`src/rtl/move_sequencer.sv`:
```
`default_nettype none
// ============================================================================
//  Module      : move_sequencer
//  Description : Sequences decoded TTA move / literal instructions onto the
//                transport interconnect. A move reads the source socket and
//                then writes the destination socket. A literal skips the read
//                and writes one masked half-word. A socket that never
//                acknowledges is caught by an ack timeout, which parks the
//                sequencer in a sticky error state until reset.
//  Ports       : clk, rst        - clock, synchronous active-high reset
//                in_*            - decoded instruction + valid/ready handshake
//                rd_*            - source socket read strobe/address/data/ack
//                wr_*            - destination write strobe/address/data/mask/ack
//                err_o           - sticky ack-timeout error
//                moves_done_o    - completed transfer count (wraps)
//  Revision    : 1.0 - initial release
// ============================================================================
module move_sequencer #(
   parameter int DW      = 24,
   parameter int AW      = 7,
   parameter int LW      = 12,
   parameter int TIMEOUT = 15
) (
   input  logic          clk,
   input  logic          rst,
   input  logic          in_valid_i,
   output logic          in_ready_o,
   input  logic          in_lit_mv_i,
   input  logic [AW-1:0] in_src_i,
   input  logic [AW-1:0] in_dest_i,
   input  logic          in_hl_i,
   input  logic [LW-1:0] in_lit_i,
   output logic          rd_en_o,
   output logic [AW-1:0] rd_addr_o,
   input  logic [DW-1:0] rd_data_i,
   input  logic          rd_ack_i,
   output logic          wr_en_o,
   output logic [AW-1:0] wr_addr_o,
   output logic [DW-1:0] wr_data_o,
   output logic [1:0]    wr_mask_o,
   input  logic          wr_ack_i,
   output logic          err_o,
   output logic [15:0]   moves_done_o
);

   typedef enum logic [1:0] {
      S_IDLE = 2'd0,
      S_RD   = 2'd1,
      S_WR   = 2'd2,
      S_ERR  = 2'd3
   } state_t;

   // Counter value seen in the last ack-less cycle that is still tolerated;
   // an ack in that same cycle still completes the transfer.
   localparam logic [7:0] c_TIMEOUT_LAST = 8'(TIMEOUT - 1);

   state_t          state_q;
   logic [7:0]      tmo_cnt_q;
   logic            rd_en_q;
   logic [AW-1:0]   rd_addr_q;
   logic            wr_en_q;
   logic [AW-1:0]   wr_addr_q;
   logic [DW-1:0]   wr_data_q;
   logic [1:0]      wr_mask_q;
   logic            err_q;
   logic [15:0]     moves_done_q;

   logic            w_accept;

   // Ready in WR only while the current write is being acknowledged, so the
   // next instruction can be taken without an idle bubble.
   assign in_ready_o = (state_q == S_IDLE) | ((state_q == S_WR) & wr_ack_i);
   assign w_accept   = in_valid_i & in_ready_o;

   always_ff @(posedge clk) begin
      if (rst) begin
         state_q      <= S_IDLE;
         tmo_cnt_q    <= 8'd0;
         rd_en_q      <= 1'b0;
         rd_addr_q    <= '0;
         wr_en_q      <= 1'b0;
         wr_addr_q    <= '0;
         wr_data_q    <= '0;
         wr_mask_q    <= 2'b00;
         err_q        <= 1'b0;
         moves_done_q <= 16'd0;
      end else begin
         case (state_q)
            S_IDLE: begin
               // Stray acks are ignored; acceptance handled below.
            end

            S_RD: begin
               if (rd_ack_i) begin
                  wr_data_q <= rd_data_i;
                  wr_mask_q <= 2'b11;
                  rd_en_q   <= 1'b0;
                  wr_en_q   <= 1'b1;
                  tmo_cnt_q <= 8'd0;
                  state_q   <= S_WR;
               end else if (tmo_cnt_q == c_TIMEOUT_LAST) begin
                  rd_en_q <= 1'b0;
                  err_q   <= 1'b1;
                  state_q <= S_ERR;
               end else begin
                  tmo_cnt_q <= tmo_cnt_q + 8'd1;
               end
            end

            S_WR: begin
               if (wr_ack_i) begin
                  moves_done_q <= moves_done_q + 16'd1;
                  wr_en_q      <= 1'b0;
                  state_q      <= S_IDLE;
               end else if (tmo_cnt_q == c_TIMEOUT_LAST) begin
                  wr_en_q <= 1'b0;
                  err_q   <= 1'b1;
                  state_q <= S_ERR;
               end else begin
                  tmo_cnt_q <= tmo_cnt_q + 8'd1;
               end
            end

            S_ERR: begin
               // Sticky until reset.
               rd_en_q <= 1'b0;
               wr_en_q <= 1'b0;
               err_q   <= 1'b1;
            end

            default: begin
               state_q <= S_IDLE;
            end
         endcase

         // Acceptance overrides the WR-completion defaults above, which is
         // how a back-to-back instruction skips IDLE.
         if (w_accept) begin
            tmo_cnt_q <= 8'd0;
            wr_addr_q <= in_dest_i;
            if (in_lit_mv_i) begin
               wr_data_q <= {in_lit_i, in_lit_i};
               wr_mask_q <= in_hl_i ? 2'b10 : 2'b01;
               rd_en_q   <= 1'b0;
               wr_en_q   <= 1'b1;
               state_q   <= S_WR;
            end else begin
               rd_addr_q <= in_src_i;
               rd_en_q   <= 1'b1;
               wr_en_q   <= 1'b0;
               state_q   <= S_RD;
            end
         end
      end
   end

   assign rd_en_o      = rd_en_q;
   assign rd_addr_o    = rd_addr_q;
   assign wr_en_o      = wr_en_q;
   assign wr_addr_o    = wr_addr_q;
   assign wr_data_o    = wr_data_q;
   assign wr_mask_o    = wr_mask_q;
   assign err_o        = err_q;
   assign moves_done_o = moves_done_q;

endmodule
`default_nettype wire

```
`config.mk`:
```
export PLATFORM = ihp-sg13g2
export DESIGN_NAME = move_sequencer
export DESIGN_NICKNAME = d
export VERILOG_FILES = /design/src/rtl/move_sequencer.sv
export SDC_FILE = /design/constraint.sdc
export NUM_CORES = 1
export LEC_CHECK = 0
export ABC_AREA = 0
export BUFFER_PORTS_ARGS = -buffer_cell sg13g2_buf_2
export CAP_MARGIN = 10
export CORE_UTILIZATION = 50
export CTS_CLUSTER_DIAMETER = 150
export CTS_CLUSTER_SIZE = 5
export DETAILED_ROUTE_END_ITERATION = 16
export GPL_TIMING_DRIVEN = 0
export PLACE_DENSITY_LB_ADDON = 0.15
export SKIP_CTS_REPAIR_TIMING = 1
export SYNTH_ARGS = -nofsm -noshare
export SYNTH_HDL_FRONTEND = slang
export SYNTH_SLANG_ARGS = --single-unit
```
`constraint.sdc`:
```
create_clock -name clk -period 1.3 [get_ports clk]
set_input_delay 0.065 -clock clk [delete_from_list [all_inputs] [get_ports clk]]
set_output_delay 0.065 -clock clk [all_outputs]
set_load 0.01 [all_outputs]
```
==> flow_summary_export.csv, run 1 <==
group,metric,value,unit
worst_setup_path,end_kind,"register",
cts,clock-sinks,69,
floorplanning,n_tap_cell,0,
yosys,synth_area_per_cell,17.0,µm²
placement,place.gp.congestion,0.587,
global_routing,grt_pass1_wl,22800,µm
placement,dpl_cell_area,0.00831,mm²
floorplanning,initial_core_util,51.0,%
floorplanning,rows,30,
drt,metal2_length,8970,µm
yosys,syn_inst,389,
timing,worst-slew-pin-transition,319,ps
drt,vias_per_cell,5.44,
final_layout,layout_common_cells,"buf_2 (129), tiehi (69), dfrbpq_1 (67), dlygate4sd3_1 (47), a21oi_1 (37)",
timing,fin_tns_setup,0,ps
final_layout,synthToLayoutAreaGrowth,48.1,%
cts,clk_pin_slew_worst_paths,30,ps
drt,drc,0,
final_layout,final_common_cell,"buf_2",
hold_path,holdPathStages,4,
worst_setup_path,cp_cell_sequence,"buf_4 > buf_2 > nand2b_2 > nor3_2 > buf_2 > buf_2 > nand2b_1 > a21oi_1",
worst_setup_path,worstSetupStartpoint,"state_q[0]",
hold_path,min_delay_worst_endpoint,"wr_data_o[4]",
yosys,synth_seq_cells,69,
placement,place_ws,-489,ps
worst_setup_path,worst_setup_path_start_kind,"register",
drt,routed_wl,16300,µm
global_routing,grt-ovfl-total,0,
cts,cts_max_path_buffers,2,
drt,drtIter0Drc,245,
global_routing,grt_max_degree,17,
timing,max_freq,805,MHz
timing,drv_fanout,1,
global_routing,grt_pass1_vias,3420,
cts,cts_made_buffers,17,
timing,fin_crit_sh,95.5,%
global_routing,grt_usage,9.20,%
floorplanning,ioPinCount,117,
placement,dpl.hpwl,12100,µm
run_status,violations,"fanout limit",
final_layout,seq_area,0.00338,mm²
worst_setup_path,cp_num_buf_inv,4,
worst_setup_path,cp_slowest_stage_delay,200,ps
worst_setup_path,required,1510,ps
placement,port_buffers,114,
cts,cts_tree,"done",
power,leakage,0.274,µW
power,peakVddDrop,7.51,mV
yosys,synth_cell_types,37,
final_layout,fillers,569,
worst_setup_path,reg2reg_from,"state_q[0]",
floorplanning,die_area,0.0225,mm²
timing,hold_viol,0,
drt,wl_per_cell,24.0,µm
yosys,netlist_area,0.00661,mm²
timing,finalSetupViolCount,0,
worst_setup_path,worst_path_max_delay_cell,"dfrbpq_2",
yosys,synth_xor_xnor_area_share,1.54,%
worst_setup_path,crit_type,"reg -> reg",
yosys,synth_compound_area_share,13.2,%
worst_setup_path,path_common_cell,"buf_2",
cts,insertion_delay,330,ps
cts,cts-root-buf,"buf_4",
yosys,yosys.area_share.simple,24.3,%
job,drv_cap,0,
yosys,synthMuxAreaShare,2.50,%
timing,max_slew_margin,87.3,%
worst_setup_path,critPathArrivalTime,1450,ps
final_layout,drive_gt1_share,27.9,%
drt,first_pass_iters,5,
power,pwr_density_cell,535,mW/mm²
timing,setup_ws,58.3,ps
timing,whs,2.93,ps
final_layout,num_antenna_cells,0,
final_layout,utilization,75.5,%
final_layout,final_nets,726,
floorplanning,coreArea,0.0130,mm²
run_status,outcome,"complete, but fails checks",
final_layout,design_area,0.00978,mm²
timing,fin_crit,1240,ps
final_layout,multi_input_area,0.00282,mm²
worst_setup_path,path_delay_family,"buffers and inverters",
worst_setup_path,crit_fanout,8,
yosys,synth_comb_area_leader,"simple AND/OR/NAND/NOR gates",
worst_setup_path,timing.rr.end,"rd_addr_o[4]",
timing,finClkSkew,3.18,ps
drt,num_vias,3691,
worst_setup_path,rr_worst_depth,8,
yosys,yosysSeqAreaShare,51.2,%
cts,htreeDepth,4,
drt,wl_metal3,6470,µm
drt,ant_nets,0,
timing,slew_violations,0,
drt,dr_wl_metal4,814,µm
hold_path,min-delay-start,"in_lit_i[4]",
floorplanning,die_x,150,µm
worst_setup_path,rrSetupSlack,60,ps
global_routing,antenna_found_initial,0,
floorplanning,die_y,150,µm
hold_path,min_path_type,"in -> reg",
yosys,yosysWarnings,1,
-- routing by layer --
metal / up-vias / part of all wire, % / global-route usage [%]
Metal1: 1900 / - / -
Metal2: 1652 / 55 / 23.9
Metal3: 136 / 40 / 13.7
Metal4: 3 / 5.0 / 0.391
Metal5: - / 0.12 / 0
-- per-stage QoR --
step	instances	power, µW
6_report	678	5240
5_1_grt	678	5430
4_1_cts	623	5130
3_5_place_dp	595	3580
3_3_place_gp	571	3540
2_1_floorplan	457	3350
-- power breakdown --
part / internal (µW) / switching (µW)
sequential: 3000 / 37.3
combinational: 357 / 293
clock: 952 / 599
-- layout make-up --
cell class	count	share of cell area, %
sequential	69	34.6
buffer	28	3.21
tie	69	5.12
clock inverter	11	0.612
inverter	23	1.28
multi-input combinational	267	28.8
clock buffer	17	4.01
timing repair buffer	194	22.4
-- state kept, by name, summed over array words and instances, names as in the netlist --
register and cells:
wr_en_o 1, wr_data_o 24, wr_mask_o 2, rd_addr_o 7
err_o 1, rd_en_o 1, wr_addr_o 7, tmo_cnt_q 8
state_q 2, moves_done_o 16
-- how the worst max path moves through the flow --
| stage | to | slack (ps) | cells past startpoint |
|---|---|---|---|
| floorplan | moves_done_o[15] | 210 | 7 |
| global placement | rd_addr_o[5] | 160 | 6 |
| detailed placement | wr_data_o[22] | -490 | 12 |
| CTS | wr_data_o[22] | -500 | 12 |
| global route | wr_data_o[15] | -7 | 9 |
| finish | rd_addr_o[4] | 60 | 8 |
-- synth_stat cells --
cell type / n / area [µm²]
nand3b_1: 2 / 25.4
buf_2: 8 / 72.6
nor2_2: 1 / 10.9
nand2b_1: 8 / 72.6
or2_2: 1 / 10.9
or3_1: 9 / 114
nand2_1: 29 / 210
o21ai_1: 12 / 109
nor4_1: 5 / 54.4
xor2_1: 5 / 72.6
a221oi_1: 27 / 392
a21oi_1: 41 / 372
or4_1: 1 / 14.5
nor2b_1: 34 / 308
buf_16: 1 / 45.4
and3_1: 1 / 12.7
nor2b_2: 1 / 12.7
nor3_1: 9 / 81.6
mux2_1: 8 / 145
mux2_2: 1 / 20.0
buf_8: 3 / 70.8
nand4_1: 4 / 43.5
nor4_2: 2 / 43.5
tiehi: 1 / 7.26
or2_1: 1 / 9.07
xnor2_1: 2 / 29.0
dfrbpq_1: 69 / 3380
inv_1: 23 / 125
buf_4: 5 / 72.6
nor2_1: 13 / 94.3
and2_2: 1 / 10.9
and4_1: 2 / 29.0
and2_1: 35 / 318
nand2b_2: 1 / 14.5
nand3_1: 9 / 81.6
nor3_2: 2 / 32.7
buf_1: 12 / 87.1
-- tightest hold or removal path: cells and delay by family --
family / cells / cell delay (ps)
and+or+nand+nor: 1 / 80
AOI/OAI and AO/OA: 1 / 70
buffers and inverters: 2 / 90
-- logic make-up (layout without fill, tap and decap cells) --
logic type | Yosys count | in the layout
AO/OA/AOI/OAI | 80 | 80
flip-flops | 69 | 69
multiplexers | 9 | 9
AND/OR/NAND/NOR | 171 | 171
XOR/XNOR | 7 | 7
other | 1 | 69
buffers and inverters | 52 | 273
(Power assumes the default switching activity.)
==> inputs of run 2 (changes only) <==
--- a/config.mk
+++ b/config.mk
@@ -13,7 +13,7 @@
 export CTS_CLUSTER_SIZE = 5
 export DETAILED_ROUTE_END_ITERATION = 16
 export GPL_TIMING_DRIVEN = 0
-export PLACE_DENSITY_LB_ADDON = 0.15
+export PLACE_DENSITY = 0.84
 export SKIP_CTS_REPAIR_TIMING = 1
 export SYNTH_ARGS = -nofsm -noshare
 export SYNTH_HDL_FRONTEND = slang
==> run 2 against run 1 <==
Against the previous run:
- the run ends with hold timing, fanout limit unresolved
- worst setup slack worse by 18 ps
- core utilization down 0.34 points
- power up 0.38%
- combinational power up 0.6%
- first-iteration DRC count up 36%
- die area unchanged
- largest cell class unchanged
- maximum frequency down 1.4%
- clock-buffer cell count unchanged
- via count up 3.9%
- critical path depth unchanged
- clock skew about the same
- sequential share of layout area up 0.15 points
==> flow_summary_export.csv, run 2 (same netlist as run 1, synthesis figures left out) <==
group,metric,value,unit
run_status,outcome,"complete, but fails checks",
run_status,violations,"hold timing, fanout limit",
drt,routed_wl,17600,µm
timing,fin_crit_sh,96.9,%
global_routing,grt_usage,9.42,%
placement,place.gp.congestion,0.554,
final_layout,drive_gt1_share,27.5,%
final_layout,stdcell_count,677,
timing,fin_tns_setup,0,ps
global_routing,grt-ovfl-total,0,
global_routing,grt_max_degree,17,
drt,drc,0,
power,leakage,0.280,µW
cts,cts_made_buffers,17,
floorplanning,n_tap_cell,0,
placement,dpl.hpwl,12200,µm
final_layout,final_nets,725,
job,drv_cap,0,
placement,dpl_cell_area,0.00831,mm²
global_routing,grt_pass1_vias,3524,
floorplanning,coreArea,0.0130,mm²
cts,cts_max_path_buffers,2,
final_layout,final_common_cell,"buf_2",
hold_path,min_path_type,"in -> reg",
power,pwr_density_cell,540,mW/mm²
global_routing,antenna_found_initial,0,
drt,vias_per_cell,5.67,
floorplanning,die_area,0.0225,mm²
global_routing,grt_pass1_wl,23500,µm
timing,max_slew_margin,87.2,%
timing,worst-slew-pin-transition,321,ps
cts,clk_pin_slew_worst_paths,30,ps
final_layout,layout_common_cells,"buf_2 (126), tiehi (69), dfrbpq_1 (67), dlygate4sd3_1 (46), a21oi_1 (38)",
timing,max_freq,794,MHz
drt,num_vias,3836,
worst_setup_path,crit_type,"reg -> reg",
final_layout,design_area,0.00974,mm²
timing,drv_fanout,1,
placement,dp.cells,595,
cts,insertion_delay,330,ps
placement,port_buffers,114,
worst_setup_path,crit_fanout,8,
power,peakVddDrop,12.7,mV
cts,cts-root-buf,"buf_4",
drt,first_pass_iters,5,
timing,fin_crit,1260,ps
timing,finalSetupViolCount,0,
floorplanning,die_y,150,µm
worst_setup_path,worst_setup_path_start_kind,"register",
timing,finClkSkew,3.43,ps
final_layout,synthToLayoutAreaGrowth,47.4,%
worst_setup_path,end_kind,"register",
drt,wl_per_cell,26.1,µm
floorplanning,initial_core_util,51.0,%
cts,htreeDepth,4,
floorplanning,ioPinCount,117,
timing,whs,-3.82,ps
final_layout,num_antenna_cells,0,
worst_setup_path,required,1490,ps
drt,ant_nets,0,
power,power,5260,µW
final_layout,largest_reg_flops,24,
timing,slew_violations,0,
worst_setup_path,critPathArrivalTime,1450,ps
cts,clock-sinks,69,
drt,drtIter0Drc,333,
timing,hold_viol,2,
cts,cts_tree,"done",
floorplanning,rows,30,
floorplanning,die_x,150,µm
## run 2: cell count changes in the layout (fill, tap and decap cells not counted), sizes merged
cell         change
dlygate4sd3      -1
## run 2: per-layer routing
layer | routed length (µm) | global-route usage (%) | share of wire (%) | up-vias
Metal1 | - | - | - | 1901
Metal2 | 9880 | 25.2 | 56 | 1734
Metal3 | 6360 | 13.6 | 36 | 199
Metal4 | 1380 | 0.185 | 7.8 | 2
Metal5 | 18 | 0 | 0.10 | -
## run 2: cell type report
type	instances	area, µm²
Multi-Input combinational cell	267	2810
Buffer	26	267
Inverter	23	125
Clock inverter	11	59.9
Clock buffer	17	392
Timing Repair Buffer	195	2200
Tie cell	69	501
Sequential cell	69	3380
Fill cell	555	3220
## run 2: critical path: stages, from the launching register on
cell	delay, ps
dfrbpq_2	200
buf_4	80
buf_2	110
nand2b_2	150
nor3_2	130
buf_2	130
buf_2	130
nand2_1	100
a21oi_1	100
## run 2: stage by stage
stage / util, % / setup slack (ps)
floorplan: - / 214
global placement: 62.8 / 153
detailed placement: 64.1 / -485
CTS: 67.6 / -506
global route: 75.2 / -11.2
finish: 75.2 / 40.1
## run 2: path summary, 6_finish.rpt
kind / start / to / slack [ps] / cells after the start
setup / recovery: state_q[0] / rd_addr_o[5] / 40 / 8
hold / removal: rd_data_i[4] / wr_data_o[4] / -4 / 3
setup reg to reg: state_q[0] / rd_addr_o[5] / 40 / 8
hold reg to reg: err_o / err_o / 290 / 2
## run 2: power breakdown
group | switching (µW) | total, µW | internal (µW)
clock network | 614 | 1570 | 952
logic | 307 | 654 | 347
registers | 39.6 | 3040 | 3000
total | 960 | 5260 | 4300
==> inputs of run 3 (changes only) <==
--- a/config.mk
+++ b/config.mk
@@ -13,7 +13,7 @@
 export CTS_CLUSTER_SIZE = 5
 export DETAILED_ROUTE_END_ITERATION = 16
 export GPL_TIMING_DRIVEN = 0
-export PLACE_DENSITY = 0.84
+export PLACE_DENSITY = 0.78
 export SKIP_CTS_REPAIR_TIMING = 1
 export SYNTH_ARGS = -nofsm -noshare
 export SYNTH_HDL_FRONTEND = slang
==> run 3 against run 2 <==
Against the previous run:
- the run ends with fanout limit unresolved
- worst setup slack better by 2.9 ps
- critical endpoint is now wr_data_o[12]
- power hardly changed
- global-route usage hardly changed
- critical path type unchanged
- highest routed layer unchanged
- core utilization is 0.31 points higher
- final cell count is 0.15% lower
- clock power hardly changed
- non-clock buffer count is 1 lower
- worst hold slack better by 25 ps
- final area is 0.41% higher
- sequential power hardly changed
- combinational power is 0.9% higher
==> flow_summary_export.csv, run 3 (same netlist as run 1, synthesis figures left out) <==
group,metric,value,unit
run_status,outcome,"complete, but fails checks",
run_status,violations,"fanout limit",
power,p_sw,945,µW
power,peakVddDrop,8.01,mV
global_routing,grt_pass1_wl,23200,µm
cts,cts-root-buf,"buf_4",
job,drv_cap,0,
global_routing,grt-busiest-layer,"Metal2",
global_routing,grt_usage,9.40,%
drt,drtIter0Drc,235,
drt,routed_wl,16800,µm
final_layout,layout_common_cells,"buf_2 (130), tiehi (69), dfrbpq_1 (67), dlygate4sd3_1 (50), a21oi_1 (37)",
cts,htreeDepth,4,
power,p_comb_share,12.6,%
worst_setup_path,crit_type,"reg -> reg",
timing,max_slew_margin,89.6,%
final_layout,fillers,548,
power,internal_power,4310,µW
timing,whs,21.1,ps
floorplanning,die_x,150,µm
timing,drv_fanout,1,
drt,wl_per_cell,24.8,µm
floorplanning,n_tap_cell,0,
hold_path,min_path_type,"in -> reg",
timing,hold_viol,0,
worst_setup_path,cp_cell_sequence,"buf_4 > buf_2 > nand3b_1 > buf_2 > buf_2 > buf_4 > and2_1 > a221oi_1 > nor2b_1",
power,p_sw_share,18.0,%
drt,vias_per_cell,5.43,
placement,place_ws,-497,ps
cts,cts_tree,"done",
global_routing,grt-ovfl-total,0,
worst_setup_path,worst_setup_path_start_kind,"register",
final_layout,largest_reg_flops,24,
floorplanning,initial_core_util,51.0,%
power,p_seq_share,57.8,%
global_routing,grt_use_metal2,25.4,%
worst_setup_path,end_kind,"register",
floorplanning,die_y,150,µm
cts,cts_max_path_buffers,2,
final_layout,drive_gt1_share,27.7,%
final_layout,final_common_cell,"buf_2",
cts,clk_pin_slew_worst_paths,30,ps
floorplanning,coreArea,0.0130,mm²
cts,cts_made_buffers,17,
power,leakage,0.279,µW
final_layout,final_nets,724,
placement,dpl.hpwl,12200,µm
worst_setup_path,crit_fanout,8,
final_layout,num_antenna_cells,0,
cts,clock-sinks,69,
placement,port_buffers,114,
placement,place.gp.congestion,0.556,
worst_setup_path,critPathArrivalTime,1470,ps
cts,insertion_delay,330,ps
floorplanning,die_area,0.0225,mm²
floorplanning,ioPinCount,117,
global_routing,grtUsagemetal3,13.3,%
timing,finalSetupViolCount,0,
drt,first_pass_iters,4,
timing,fin_crit_sh,96.7,%
power,pwr_density_cell,537,mW/mm²
drt,drc,0,
power,clockPowerShare,29.6,%
drt,ant_nets,0,
timing,setup_ws,42.9,ps
worst_setup_path,cp_slowest_stage_delay,210,ps
worst_setup_path,path_common_cell,"buf_2",
timing,finClkSkew,3.41,ps
timing,worst-slew-pin-transition,260,ps
timing,slew_violations,0,
timing,max_freq,796,MHz
global_routing,antenna_found_initial,0,
global_routing,use_metal4,0.288,%
worst_setup_path,worst_path_max_delay_cell,"dfrbpq_2",
worst_setup_path,required,1510,ps
global_routing,grt_pass1_vias,3444,
final_layout,seq_area,0.00338,mm²
floorplanning,rows,30,
final_layout,multi_input_area,0.00280,mm²
global_routing,grt_max_degree,17,
final_layout,synthToLayoutAreaGrowth,48.0,%
timing,fin_crit,1260,ps
drt,num_vias,3669,
==> run 3: final timing paths <==
check / startpoint / end / slack, ps / cells past startpoint
worst max-delay path: state_q[0] / wr_data_o[12] / 40 / 9
worst min-delay path: in_lit_i[4] / wr_data_o[4] / 20 / 4
worst max register to register: state_q[0] / wr_data_o[12] / 40 / 9
worst min register to register: err_o / err_o / 300 / 2
==> run 3: cell type report <==
type,instances,share of cell area [%]
buffer,27,3.36
tie,69,5.12
clock inverter,11,0.612
sequential,69,34.6
timing repair buffer,193,22.4
multi-input combinational,267,28.6
inverter,23,1.28
clock buffer,17,4.01
==> run 3: metrics by stage <==
step                      util (%)  cells  instance area [µm²]  TNS [ps]  total power [µW]
final                         75.5    676                 9780         0              5260
after global routing          75.5    676                 9780     -57.0              5430
after CTS                     67.6    623                 8760    -12240              5140
after detailed placement      64.1    595                 8310    -11160              3580
after global placement        62.8    571                 8130         0              3540
after floorplan                  -    457                 7100         0              3350
==> run 3: power by group through the flow <==
stage | Sequential [µW] | Clock, µW | Combinational [µW]
global route | 3040 | 1680 | 714
global placement | 3060 | 0 | 480
CTS | 3030 | 1590 | 518
floorplan | 3070 | 0 | 274
detailed placement | 3060 | 0 | 515
finish | 3040 | 1560 | 660
==> run 3: worst max-delay path, delay by kind of cell (launching register included) <==
kind            cells  cell delay, ps
flops               1             210
buf+inv             5             540
simple gates        3             260
compound gates      1             120
==> run 3: per-layer routing <==
metal | share of wire [%] | vias to the layer above | wire (µm)
Metal5 | 0.13 | - | 21
Metal4 | 6.1 | 2 | 1020
Metal2 | 56 | 1607 | 9450
Metal1 | - | 1901 | -
Metal3 | 37 | 159 | 6270
